==> src/rtl/acumulador_produtos.sv <==
// Sums N consecutive unsigned products from the multiplier and presents each block sum
// on a valid/ready port, stalling intake while an untaken sum is pending.
module acumulador_produtos #(
    parameter int unsigned TAM   = 8,
    parameter int unsigned N     = 4,
    parameter int unsigned ACC_W = 2 * TAM + 4
) (
    input  logic               clk,
    input  logic               rst_n,
    input  logic               clr,
    input  logic               P_valid,
    input  logic [2*TAM-1:0]   P,
    output logic               P_ready,
    output logic [ACC_W-1:0]   soma,
    output logic               soma_valid,
    input  logic               soma_ready,
    output logic               ovf
);

    localparam int unsigned CntW = (N > 1) ? $clog2(N) : 1;
    localparam logic [CntW-1:0] CntLast = CntW'(N - 1);

    typedef enum logic {StAcum, StSaida} state_e;

    state_e             state_q;
    logic [ACC_W-1:0]   acc_q;
    logic [CntW-1:0]    cnt_q;
    logic               ovf_acc_q;
    logic [ACC_W-1:0]   soma_q;
    logic               soma_valid_q;
    logic               ovf_q;

    // One extra bit catches the carry out of the accumulator MSB.
    logic [ACC_W:0]     sum_w;
    logic               carry_w;

    assign sum_w   = {1'b0, acc_q} + {{(ACC_W + 1 - 2 * TAM){1'b0}}, P};
    assign carry_w = sum_w[ACC_W];

    assign P_ready    = (state_q == StAcum);
    assign soma       = soma_q;
    assign soma_valid = soma_valid_q;
    assign ovf        = ovf_q;

    always_ff @(posedge clk or negedge rst_n) begin
        if (!rst_n) begin
            state_q      <= StAcum;
            acc_q        <= '0;
            cnt_q        <= '0;
            ovf_acc_q    <= 1'b0;
            soma_q       <= '0;
            soma_valid_q <= 1'b0;
            ovf_q        <= 1'b0;
        end else if (clr) begin
            state_q      <= StAcum;
            acc_q        <= '0;
            cnt_q        <= '0;
            ovf_acc_q    <= 1'b0;
            soma_q       <= '0;
            soma_valid_q <= 1'b0;
            ovf_q        <= 1'b0;
        end else begin
            unique case (state_q)
                StAcum: begin
                    if (P_valid) begin
                        if (cnt_q == CntLast) begin
                            soma_q       <= sum_w[ACC_W-1:0];
                            ovf_q        <= ovf_acc_q | carry_w;
                            soma_valid_q <= 1'b1;
                            acc_q        <= '0;
                            cnt_q        <= '0;
                            ovf_acc_q    <= 1'b0;
                            state_q      <= StSaida;
                        end else begin
                            acc_q     <= sum_w[ACC_W-1:0];
                            cnt_q     <= cnt_q + 1'b1;
                            ovf_acc_q <= ovf_acc_q | carry_w;
                        end
                    end
                end
                StSaida: begin
                    // soma and ovf keep their values after the take.
                    if (soma_ready) begin
                        soma_valid_q <= 1'b0;
                        state_q      <= StAcum;
                    end
                end
                default: state_q <= StAcum;
            endcase
        end
    end

endmodule

==> config.mk <==
export PLATFORM = asap7
export DESIGN_NAME = acumulador_produtos
export DESIGN_NICKNAME = d
export VERILOG_FILES = /design/src/rtl/acumulador_produtos.sv
export SDC_FILE = /design/constraint.sdc
export NUM_CORES = 1
export LEC_CHECK = 0
export BUFFER_PORTS_ARGS = -buffer_cell BUFx2_ASAP7_75t_R
export CAP_MARGIN = 40
export CORE_MARGIN = 0.75
export CORE_UTILIZATION = 55
export CORNER = BC
export CTS_CLUSTER_SIZE = 40
export DETAILED_ROUTE_END_ITERATION = 8
export PLACE_DENSITY = 0.82
export SLEW_MARGIN = 5
export SYNTH_ARGS = -nofsm -noshare
export SYNTH_HDL_FRONTEND = slang
export SYNTH_SLANG_ARGS = --single-unit
==> constraint.sdc <==
# times in ps, capacitances in fF
create_clock -name clk -period 340 [get_ports clk]
set_clock_uncertainty 10 [all_clocks]
set_input_delay 17 -clock clk [delete_from_list [all_inputs] [get_ports clk]]
set_output_delay 17 -clock clk [all_outputs]
set_load 0.5 [all_outputs]
==> results of run 1 <==
==> worst max-delay path, delay by kind of cell (launching register included) <==
| kind | cells | cell delay [ps] |
|---|---|---|
| simple gates | 1 | 19 |
| flops | 1 | 56 |
| xor+xnor | 1 | 21 |
| buf+inv | 2 | 25 |
| fa+ha+maj | 3 | 61 |
| compound gates | 4 | 101 |
==> layout make-up <==
| cell class | instances | area [sq um] | area share (%) |
|---|---|---|---|
| multi-input cells | 234 | 26.8 | 48.2 |
| flip-flops and latches | 46 | 17.4 | 31.3 |
| repair buffers | 58 | 4.30 | 7.72 |
| inverters | 53 | 2.35 | 4.22 |
| tie cells | 46 | 2.01 | 3.61 |
| well taps | 68 | 1.98 | 3.56 |
| clock buffers | 6 | 0.598 | 1.07 |
| clock inverters | 2 | 0.190 | 0.340 |
==> routing by layer <==
layer | routed length (microns) | vias to the layer above | track usage, % | part of all wire [%]
M7 | 0 | - | 0 | 0
M2 | 327 | 1928 | 23.4 | 36
M5 | 26 | 0 | 2.11 | 2.9
M6 | 0 | 0 | 0 | 0
M3 | 450 | 234 | 21.0 | 50
M1 | - | 1310 | - | -
M4 | 101 | 33 | 2.75 | 11
==> placed cells by master, fill, tap and decap left out, types with 3 or more instances in the layout <==
master and n:
NAND2x1 13, AO221x1 3, INVx1 51, OAI21x1 19
DFFASRHQNx1 46, OR2x2 7, AND2x2 26, NOR2x1 7
XNOR2x1 6, BUFx2 58, XNOR2x2 25, AO21x2 3
AND3x1 14, OA211x2 7, BUFx3 5, AO22x1 7
OA21x2 10, NOR3x1 3, TIEHIx1 46, AOI21x1 4
AO32x1 7, MAJx2 4, AO21x1 20, XOR2x2 7
OAI22x1 8, OR3x1 18
==> worst max path at each step <==
| stage | start | to | slack, ps |
|---|---|---|---|
| 2_1_floorplan | acc_q[0] | soma[16] | 54 |
| 3_3_place_gp | acc_q[0] | soma[16] | 43 |
| 3_5_place_dp | acc_q[0] | soma[16] | 40 |
| 4_1_cts | acc_q[0] | soma[16] | 33 |
| 5_1_grt | acc_q[0] | soma[16] | 22 |
| 6_report | acc_q[0] | soma[16] | 31 |
==> kinds of logic (layout without fill, tap and decap cells) <==
kind of cell    count (synthesis)  count (layout)  share of synthesized area, %
other cells                     1              46                        0.0923
compound gates                 95              95                          23.4
buf+inv                        63             119                          6.49
xor+xnor                       38              38                          13.1
fa+ha+maj                       5               5                          1.54
simple gates                   96              96                          18.7
flops                          46              46                          36.8
==> registers in the layout, indices dropped and copies added, names as in the netlist <==
register / cells
soma_valid: 1
state_q: 1
cnt_q: 2
ovf_acc_q: 1
soma: 20
acc_q: 20
ovf: 1
==> repair_timing <==
action | CTS | global route
hold buffers | 8 | 2
hold endpoints to repair | 61 | 2
setup buffers | 0 | 0
==> per-stage QoR <==
stage / utilization [%] / cells / total power [W] / hold WS [ps]
3_5_place_dp: 63.9 / 495 / 0.000669 / 28.2
2_1_floorplan: - / 389 / 0.000619 / -9.90
4_1_cts: 65.5 / 511 / 0.000789 / 1.24
6_report: 65.7 / 513 / 0.000789 / 2.72
3_3_place_gp: 63.9 / 495 / 0.000663 / 28.0
5_1_grt: 65.7 / 513 / 0.000818 / 1.82
==> where the power goes <==
group | internal [W] | total, W | switching [W]
clock | 0.0000452 | 0.000119 | 0.0000742
sequential | 0.000176 | 0.000216 | 0.0000395
combinational | 0.000243 | 0.000454 | 0.000211
total | 0.000464 | 0.000789 | 0.000325
==> results.txt, run 1 <==
----------------------------------------------------
[Global route]
  Total gr overflow ... 0
  Largest net degree at the start of global routing ... 47
  Vias in the first global route ... 3289
  First-pass GRT wire length ... 1500 microns
  Global routing usage summed across all routing layers ... 10.1%

[Hold path]
  Origin of the worst min-delay path ... clr
  Number of cells traversed by the worst hold path ... 4
  Hold EP ... cnt_q[1]
  Class of the tightest hold or removal check ... in2reg

[Layout]
  Number of inserted filler cells in the final layout ... 465
  Non-Filler Cell Area, Final ... 55.7 sq um
  Synth-to-Final Area Change ... 17.5%
  Layout cell share with drive strength beyond 1 ... 37.5%
  Inserted Diodes ... 0
  Nets ... 466

[CTS]
  Post-CTS Resized ... 0
  Worst-Skew Late Latency ... 42 ps
  Max Root-Sink Buffers ... 2
  CTS Root Buffer Type ... BUFx2
  Number of buffers created by CTS ... 5
  Number of clock sinks seen by CTS ... 46
  # H-tree levels ... 2
  CTS tree ... done
  Clock slew seen by the registers of the worst setup and hold paths ... 34 ps

[Routing]
  1st-iter DRT viols ... 74
  Total DRC errors in the routed layout ... 0
  Number of vias in the routed layout ... 3505
  Final WL ... 906 microns
  Pre-Repair DR Iteration Count ... 4
  Routed length per placed instance ... 1.77 microns
  Number of vias per cell after detailed routing ... 6.83
  Post-route ant nets ... 0

[Placement]
  Worst slack, placed ... 39.7 ps
  Count of input and output buffers ... 43
  Final HPWL from detailed placement ... 684 microns
  GP Congestion ... 0.565
  Placement-stage cell area ... 54.2 sq um

[STA]
  Setup TNS Final ... 0 ps
  Final period util ... 90.9%
  Setup violations, final ... 0
  Headroom to the max-slew limit ... 50.5%
  Highest achievable clock rate ... 3240 MHz
  Smallest setup slack after layout ... 30.9 ps
  RSZ-0062 raised after global routing ... no
  Shortest period the worst path allows ... 309 ps
  Total count of hold-check failures in the final report ... 0
  Worst Max-Slew Pin Slew ... 158 ps
  Max-slew violation count ... 0

[Setup path]
  Critical path fanouts, max ... 9
  Critical Path End Type ... flip-flop
  Reg2Reg Setup Slack ... 31 ps
  Worst Path Arrival ... 328 ps
  Startpoint kind of the worst setup timing path ... flip-flop
  Cell at the slowest stage of the critical path ... DFFASRHQNx1
  Endpoint of the worst-slack reg-to-reg timing path ... soma[16]
  Reg-to-reg startpoint ... acc_q[0]
  Maximum cell stage delay along the critical path ... 56 ps
  Worst r2r path cells ... 11
  Required arrival time at the worst endpoint ... 359 ps
  CP Cell Sequence ... INVx1 -> AND2x2 -> FAx1 -> INVx1 -> MAJx2 -> MAJx2 -> AO21x2 -> AO22x2 -> AOI21x1 -> XNOR2x1 -> OA211x2
  Critical path class ... reg2reg

[Outcome]
  Result of the run ... finished clean

[Synth]
  Most numerous cell in the Yosys netlist ... INVx1
  Most used standard cells in the synthesized netlist ... 51 x INVx1, 46 x DFFASRHQNx1, 26 x AND2x2, 25 x XNOR2x2, 20 x AO21x1
  Post-synth ARST share ... 100%
  Count of distinct cell types in the synthesized netlist ... 40
  Sequential-to-total area share from yosys stat ... 36.8%
  Post-synthesis area per instance ... 0.138 sq um
  Area share of the largest cell type after synthesis ... 36.8%
  Flop and latch count out of synthesis ... 46
  Most used flip-flop cell after synthesis ... DFFASRHQNx1
  Main area contributors after synthesis ... DFFASRHQNx1 37%, XNOR2x2 8.5%, AND2x2 4.8%
  Top cell type by total area after synthesis ... DFFASRHQNx1
  Area of the mapped netlist ... 47.4 sq um
  Synthesized instance count ... 344
  Warnings from Yosys ... 1

[Run]
  MaxCap Viol Count ... 0

[Pwr]
  Leak pwr ... 30.2 nW
  Peak supply drop ... 0.00422 V
  Power per cell area ... 14200 nW/um^2

[Floorplanning]
  X dimension of the die ... 10.8 microns
  Row cnt ... 34
  Die Footprint ... 116 sq um
  Initial standard-cell utilization of the core ... 55.9%
  IO Count ... 44
  Die height ... 10.8 microns
  Area of the core region ... 84.8 sq um

----------------------------------------------------
Note: power is estimated with default switching activity, not from simulation.
==> run 2: changes to the inputs <==
--- a/config.mk
+++ b/config.mk
@@ -8,11 +8,10 @@
 export BUFFER_PORTS_ARGS = -buffer_cell BUFx2_ASAP7_75t_R
 export CAP_MARGIN = 40
 export CORE_MARGIN = 0.75
-export CORE_UTILIZATION = 55
+export CORE_UTILIZATION = 59
 export CORNER = BC
-export CTS_CLUSTER_SIZE = 40
 export DETAILED_ROUTE_END_ITERATION = 8
-export PLACE_DENSITY = 0.82
+export PLACE_DENSITY = 0.87
 export SLEW_MARGIN = 5
 export SYNTH_ARGS = -nofsm -noshare
 export SYNTH_HDL_FRONTEND = slang
==> results.txt, run 2 (synthesis results as in run 1) <==
----------------------------------------------------
[Outcome]
  Result of the run ... finished clean

[Global route]
  Global routing usage summed across all routing layers ... 10.8% (+0.72 points)
  Total gr overflow ... 0 (unchanged)
  Vias in the first global route ... 3470 (+5.5%)
  Largest net degree at the start of global routing ... 47 (unchanged)
  First-pass GRT wire length ... 1570 microns (+4.4%)

[Setup path]
  Reg2Reg Setup Slack ... 30 ps (about the same)
  Required arrival time at the worst endpoint ... 360 ps (about the same)
  Critical path class ... reg2reg
  Endpoint of the worst-slack reg-to-reg timing path ... soma[16]
  Startpoint kind of the worst setup timing path ... flip-flop
  Worst Path Arrival ... 330 ps (+2 ps)
  Worst r2r path cells ... 11 (unchanged)
  Critical Path End Type ... flip-flop
  Critical path fanouts, max ... 9 (unchanged)
  Reg-to-reg startpoint ... acc_q[0]

[STA]
  Headroom to the max-slew limit ... 51.6% (+1.1 points)
  Shortest period the worst path allows ... 310 ps (+1.30 ps)
  Total count of hold-check failures in the final report ... 0 (unchanged)
  Setup TNS Final ... 0 ps (unchanged)
  Setup violations, final ... 0 (unchanged)
  Highest achievable clock rate ... 3220 MHz (-0.42%)
  Worst Max-Slew Pin Slew ... 155 ps (-3.65 ps)
  Max-slew violation count ... 0 (unchanged)
  Final period util ... 91.3% (+0.38 points)
  RSZ-0062 raised after global routing ... no

[Routing]
  M2 WL ... 308 microns (-5.8%)
  Pre-Repair DR Iteration Count ... 4 (unchanged)
  Number of vias in the routed layout ... 3522 (+0.49%)
  Routed length per placed instance ... 1.81 microns (+2.7%)
  Routed length on M4 ... 111 microns (+9.9%)
  Final WL ... 920 microns (+1.5%)
  Number of vias per cell after detailed routing ... 6.95 (+1.7%)
  Total DRC errors in the routed layout ... 0 (unchanged)
  1st-iter DRT viols ... 95 (+28%)
  Post-route ant nets ... 0 (unchanged)
  Amount of wire on M3 after detailed routing ... 471 microns (+4.7%)

[CTS]
  Number of buffers created by CTS ... 5 (unchanged)
  Number of clock sinks seen by CTS ... 46 (unchanged)
  Worst-Skew Late Latency ... 43 ps (about the same)
  CTS Root Buffer Type ... BUFx2
  # H-tree levels ... 2 (unchanged)
  Clock slew seen by the registers of the worst setup and hold paths ... 35 ps (about the same)
  CTS tree ... done
  Post-CTS Resized ... 0 (unchanged)
  Max Root-Sink Buffers ... 2 (unchanged)

[Layout]
  Layout cell share with drive strength beyond 1 ... 37.2% (-0.28 points)
  Nets ... 464 (-0.43%)
  Post-route insts no fill ... 507 (-1.2%)
  Synth-to-Final Area Change ... 16.6%
  Number of inserted filler cells in the final layout ... 403 (-13%)
  Most frequent cells in the layout ... 57 x BUFx2, 51 x INVx1, 46 x DFFASRHQNx1, 46 x TIEHIx1, 26 x AND2x2
  Most frequent standard cell in the layout excluding fill and tap cells ... BUFx2
  Inserted Diodes ... 0 (unchanged)

[Floorplanning]
  Row cnt ... 32 (-5.9%)
  Die Footprint ... 109 sq um (-5.8%)
  IO Count ... 44 (unchanged)
  Initial standard-cell utilization of the core ... 61.5% (+5.7 points)
  X dimension of the die ... 10.5 microns (-3.0%)
  Die height ... 10.5 microns (-3.0%)
  Area of the core region ... 77.0 sq um (-9.2%)

[Run]
  MaxCap Viol Count ... 0 (unchanged)

[Pwr]
  Leak pwr ... 29.9 nW (-1.0%)
  Peak supply drop ... 0.00391 V (-7.4%)
  Power per cell area ... 13900 nW/um^2 (-1.9%)

[Placement]
  GP Congestion ... 0.577 (+2.1%)
  Final HPWL from detailed placement ... 693 microns (+1.4%)
  Total instance count after detailed placement ... 491 (-0.81%)
  Count of input and output buffers ... 43 (unchanged)

[Hold path]
  Class of the tightest hold or removal check ... in2async

----------------------------------------------------
-- run 2: power breakdown --
part	internal (W)	total [W]	leakage (nW)	switching [W]
Sequential	0.000176	0.000216	4.76	0.0000394
Combinational	0.000242	0.000453	24.7	0.000211
Clock	0.0000276	0.0000990	0.375	0.0000714
Total	0.000446	0.000768	29.9	0.000322
-- run 2: final cells by class --
cell class	instances	area, sq um	share of cell area (%)
Timing Repair Buffer	56	4.16	7.52
Multi-Input combinational cell	234	26.8	48.5
Clock inverter	2	0.160	0.290
Inverter	53	2.35	4.25
Sequential cell	46	17.4	31.6
Tie cell	46	2.01	3.64
Clock buffer	6	0.437	0.792
Tap cell	64	1.87	3.38
-- run 2: metrics by stage --
stage               power [W]  hold slack (ps)  util [%]  setup WS [ps]  instance area [sq um]
floorplan            0.000619            -9.90         -           54.4                   49.3
global placement     0.000662             27.9      70.2           43.5                   54.0
detailed placement   0.000668             28.0      70.2           38.5                   54.0
CTS                  0.000766            0.902      71.7           30.4                   55.2
global route         0.000796            0.339      71.7           22.6                   55.2
finish               0.000768            0.112      71.7           29.6                   55.2
-- run 2: how the worst max path moves through the flow --
stage	startpoint	cells past startpoint	slack, ps	to
6_report	acc_q[0]	11	30	soma[16]
2_1_floorplan	acc_q[0]	11	54	soma[16]
3_3_place_gp	acc_q[0]	11	44	soma[16]
4_1_cts	acc_q[0]	11	30	soma[16]
5_1_grt	acc_q[0]	11	23	soma[16]
3_5_place_dp	acc_q[0]	11	38	soma[16]
-- run 2: timing repair --
item / in CTS / in global routing
hold buffers: 8 / 0
endpoints found under the hold margin: 61 / 0
setup buffers: 0 / 0
-- run 2: routing by layer --
| layer | global-route usage (%) | part of all wire, % |
|---|---|---|
| M2 | 24.2 | 33 |
| M3 | 23.0 | 51 |
| M4 | 2.46 | 12 |
| M5 | 2.83 | 3.2 |
| M6 | 0 | 0 |
| M7 | 0 | 0 |
-- run 2: critical path, cell delays in order, from the launching register on --
cell	delay (ps)
DFFASRHQNx1	56
INVx1	12
AND2x2	19
FAx1	15
INVx1	13
MAJx2	23
MAJx2	24
AO21x2	23
AO22x2	26
AOI21x1	31
XNOR2x1	21
OA211x2	21
==> run 3: changes to the inputs <==
--- a/config.mk
+++ b/config.mk
@@ -10,6 +10,7 @@
 export CORE_MARGIN = 0.75
 export CORE_UTILIZATION = 59
 export CORNER = BC
+export CTS_BUF_LIST = BUFx16f_ASAP7_75t_R
 export DETAILED_ROUTE_END_ITERATION = 8
 export PLACE_DENSITY = 0.87
 export SLEW_MARGIN = 5
==> results.txt, run 3 (synthesis results as in run 1) <==
----------------------------------------------------
[Routing]
  Total DRC errors in the routed layout ... 0 (unchanged)
  Number of vias per cell after detailed routing ... 6.94 (about the same)
  Routed length per placed instance ... 1.85 microns (+1.8%)
  1st-iter DRT viols ... 109 (+15%)
  Number of vias in the routed layout ... 3485 (-1.1%)
  Final WL ... 927 microns (+0.76%)
  Pre-Repair DR Iteration Count ... 4 (unchanged)
  Post-route ant nets ... 0 (unchanged)

[Global route]
  Largest net degree at the start of global routing ... 47 (unchanged)
  Total gr overflow ... 0 (unchanged)
  Vias in the first global route ... 3437 (-0.95%)
  First-pass GRT wire length ... 1570 microns (about the same)
  Global routing usage summed across all routing layers ... 10.9% (+0.070 points)

[CTS]
  Number of buffers created by CTS ... 5 (unchanged)
  # H-tree levels ... 2 (unchanged)
  CTS hold repair buffers ... 3 (-5)
  Clock slew seen by the registers of the worst setup and hold paths ... 10 ps (-25 ps)
  Worst-Skew Late Latency ... 32 ps (-11 ps)
  Number of clock sinks seen by CTS ... 46 (unchanged)
  Max Root-Sink Buffers ... 2 (unchanged)
  CTS tree ... done
  Post-CTS Resized ... 0 (unchanged)
  CTS Root Buffer Type ... BUFx16f
  Post-CTS repair timing setup buffer count ... 0 (unchanged)

[Pwr]
  Leak pwr ... 31.0 nW (+3.9%)
  Peak supply drop ... 0.00470 V (+20%)
  Power per cell area ... 15900 nW/um^2 (+15%)

[Setup path]
  CP Cell Sequence ... INVx1 -> AND2x2 -> FAx1 -> INVx1 -> MAJx2 -> MAJx2 -> AO21x2 -> AO22x2 -> AOI21x1 -> XNOR2x1 -> OA211x2
  Critical path class ... reg2reg
  Cell at the slowest stage of the critical path ... DFFASRHQNx1
  Critical path fanouts, max ... 9 (unchanged)
  Worst Path Arrival ... 315 ps (-15 ps)
  Critical Path End Type ... flip-flop
  Total buffers and inverters traversed by the critical path ... 2 (unchanged)
  Family of cells with the greatest summed delay on the critical path ... compound AO/OA/AOI/OAI gates
  Startpoint kind of the worst setup timing path ... flip-flop
  Maximum cell stage delay along the critical path ... 51 ps (-6 ps)
  Required arrival time at the worst endpoint ... 349 ps (-11 ps)

[Placement]
  Final HPWL from detailed placement ... 693 microns (unchanged)
  GP Congestion ... 0.577 (unchanged)
  Worst slack, placed ... 38.5 ps (unchanged)
  Count of input and output buffers ... 43 (unchanged)

[Floorplanning]
  Row cnt ... 32 (unchanged)
  X dimension of the die ... 10.5 microns (unchanged)
  Initial standard-cell utilization of the core ... 61.5% (unchanged)
  IO Count ... 44 (unchanged)
  Die height ... 10.5 microns (unchanged)
  Area of the core region ... 77.0 sq um (unchanged)
  Die Footprint ... 109 sq um (unchanged)

[Layout]
  Layout cell share with drive strength beyond 1 ... 36.3% (-0.94 points)
  Synth-to-Final Area Change ... 18.4%
  Inserted Diodes ... 0 (unchanged)
  Most frequent standard cell in the layout excluding fill and tap cells ... INVx1
  Number of inserted filler cells in the final layout ... 390 (-3.2%)
  Most frequent cells in the layout ... 52 x INVx1, 46 x DFFASRHQNx1, 46 x TIEHIx1, 46 x BUFx2, 26 x AND2x2
  Nets ... 459 (-1.1%)

[STA]
  Worst Max-Slew Pin Slew ... 158 ps (+2.80 ps)
  RSZ-0062 raised after global routing ... no
  Highest achievable clock rate ... 3260 MHz (+1.3%)
  Shortest period the worst path allows ... 306 ps (-4.00 ps)
  Smallest setup slack after layout ... 33.6 ps (+4.00 ps)
  Headroom to the max-slew limit ... 50.8% (-0.87 points)
  Total count of hold-check failures in the final report ... 0 (unchanged)
  Setup violations, final ... 0 (unchanged)
  Setup TNS Final ... 0 ps (unchanged)
  Max-slew violation count ... 0 (unchanged)
  Final period util ... 90.1% (-1.2 points)

[Hold path]
  Class of the tightest hold or removal check ... in2async

[Outcome]
  Result of the run ... finished clean

[Run]
  MaxCap Viol Count ... 0 (unchanged)

----------------------------------------------------
-- run 3: cell types whose count changed in the layout (fill, tap and decap cells not counted) --
cell	before	now
BUFx16f	0	5
BUFx2	57	46
INVx1	51	52
-- run 3: per-layer routing --
layer	vias to the layer above	track usage (%)	wire length, microns
M4	33	2.57	116
M7	-	0	0
M5	0	2.76	29
M3	261	23.0	467
M6	0	0	0
M1	1295	-	-
M2	1896	24.6	314
-- run 3: cell type report --
type                       instances  area [sq um]  share of cell area, %
clock buffer                       5          1.60                   2.86
timing repair buffer              51          3.79                   6.76
sequential                        46          17.4                   31.1
multi-input combinational        234          26.8                   47.8
tap                               64          1.87                   3.33
tie                               46          2.01                   3.59
clock inverter                     3         0.204                  0.364
inverter                          53          2.35                   4.19
-- run 3: metrics by stage --
| step | util, % | hold slack [ps] | cells | power [W] | cell area [sq um] |
|---|---|---|---|---|---|
| after floorplan | - | -9.90 | 389 | 0.000619 | 49.3 |
| after global placement | 70.2 | 27.9 | 491 | 0.000662 | 54.0 |
| after global routing | 72.8 | 7.54 | 502 | 0.000922 | 56.1 |
| final | 72.8 | 0.765 | 502 | 0.000894 | 56.1 |
| after CTS | 72.8 | 6.17 | 502 | 0.000893 | 56.1 |
| after detailed placement | 70.2 | 28.0 | 491 | 0.000668 | 54.0 |
-- run 3: where the power goes --
part	internal [W]	leakage, nW	switching (W)
Sequential	0.000178	4.76	0.0000394
Combinational	0.000241	24.5	0.000212
Clock	0.000138	1.76	0.0000853
-- run 3: path summary, 6_finish.rpt --
check                         start  slack [ps]  cells after the start  endpoint
min reg2reg                 soma[7]          28                      1   soma[7]
min in group clk               P[0]           8                      4  acc_q[0]
min                           rst_n         0.8                      1  soma[13]
max reg2reg                acc_q[0]          34                     11  soma[16]
max                        acc_q[0]          34                     11  soma[16]
max in group asynchronous     rst_n         283                      1   soma[0]
-- run 3: worst register-to-register path: stages (launching register included) --
cell and delay (ps):
DFFASRHQNx1 51, INVx1 13, AND2x2 19, FAx1 15, INVx1 14, MAJx2 23, MAJx2 24, AO21x2 23
AO22x2 27, AOI21x1 32, XNOR2x1 24, OA211x2 21
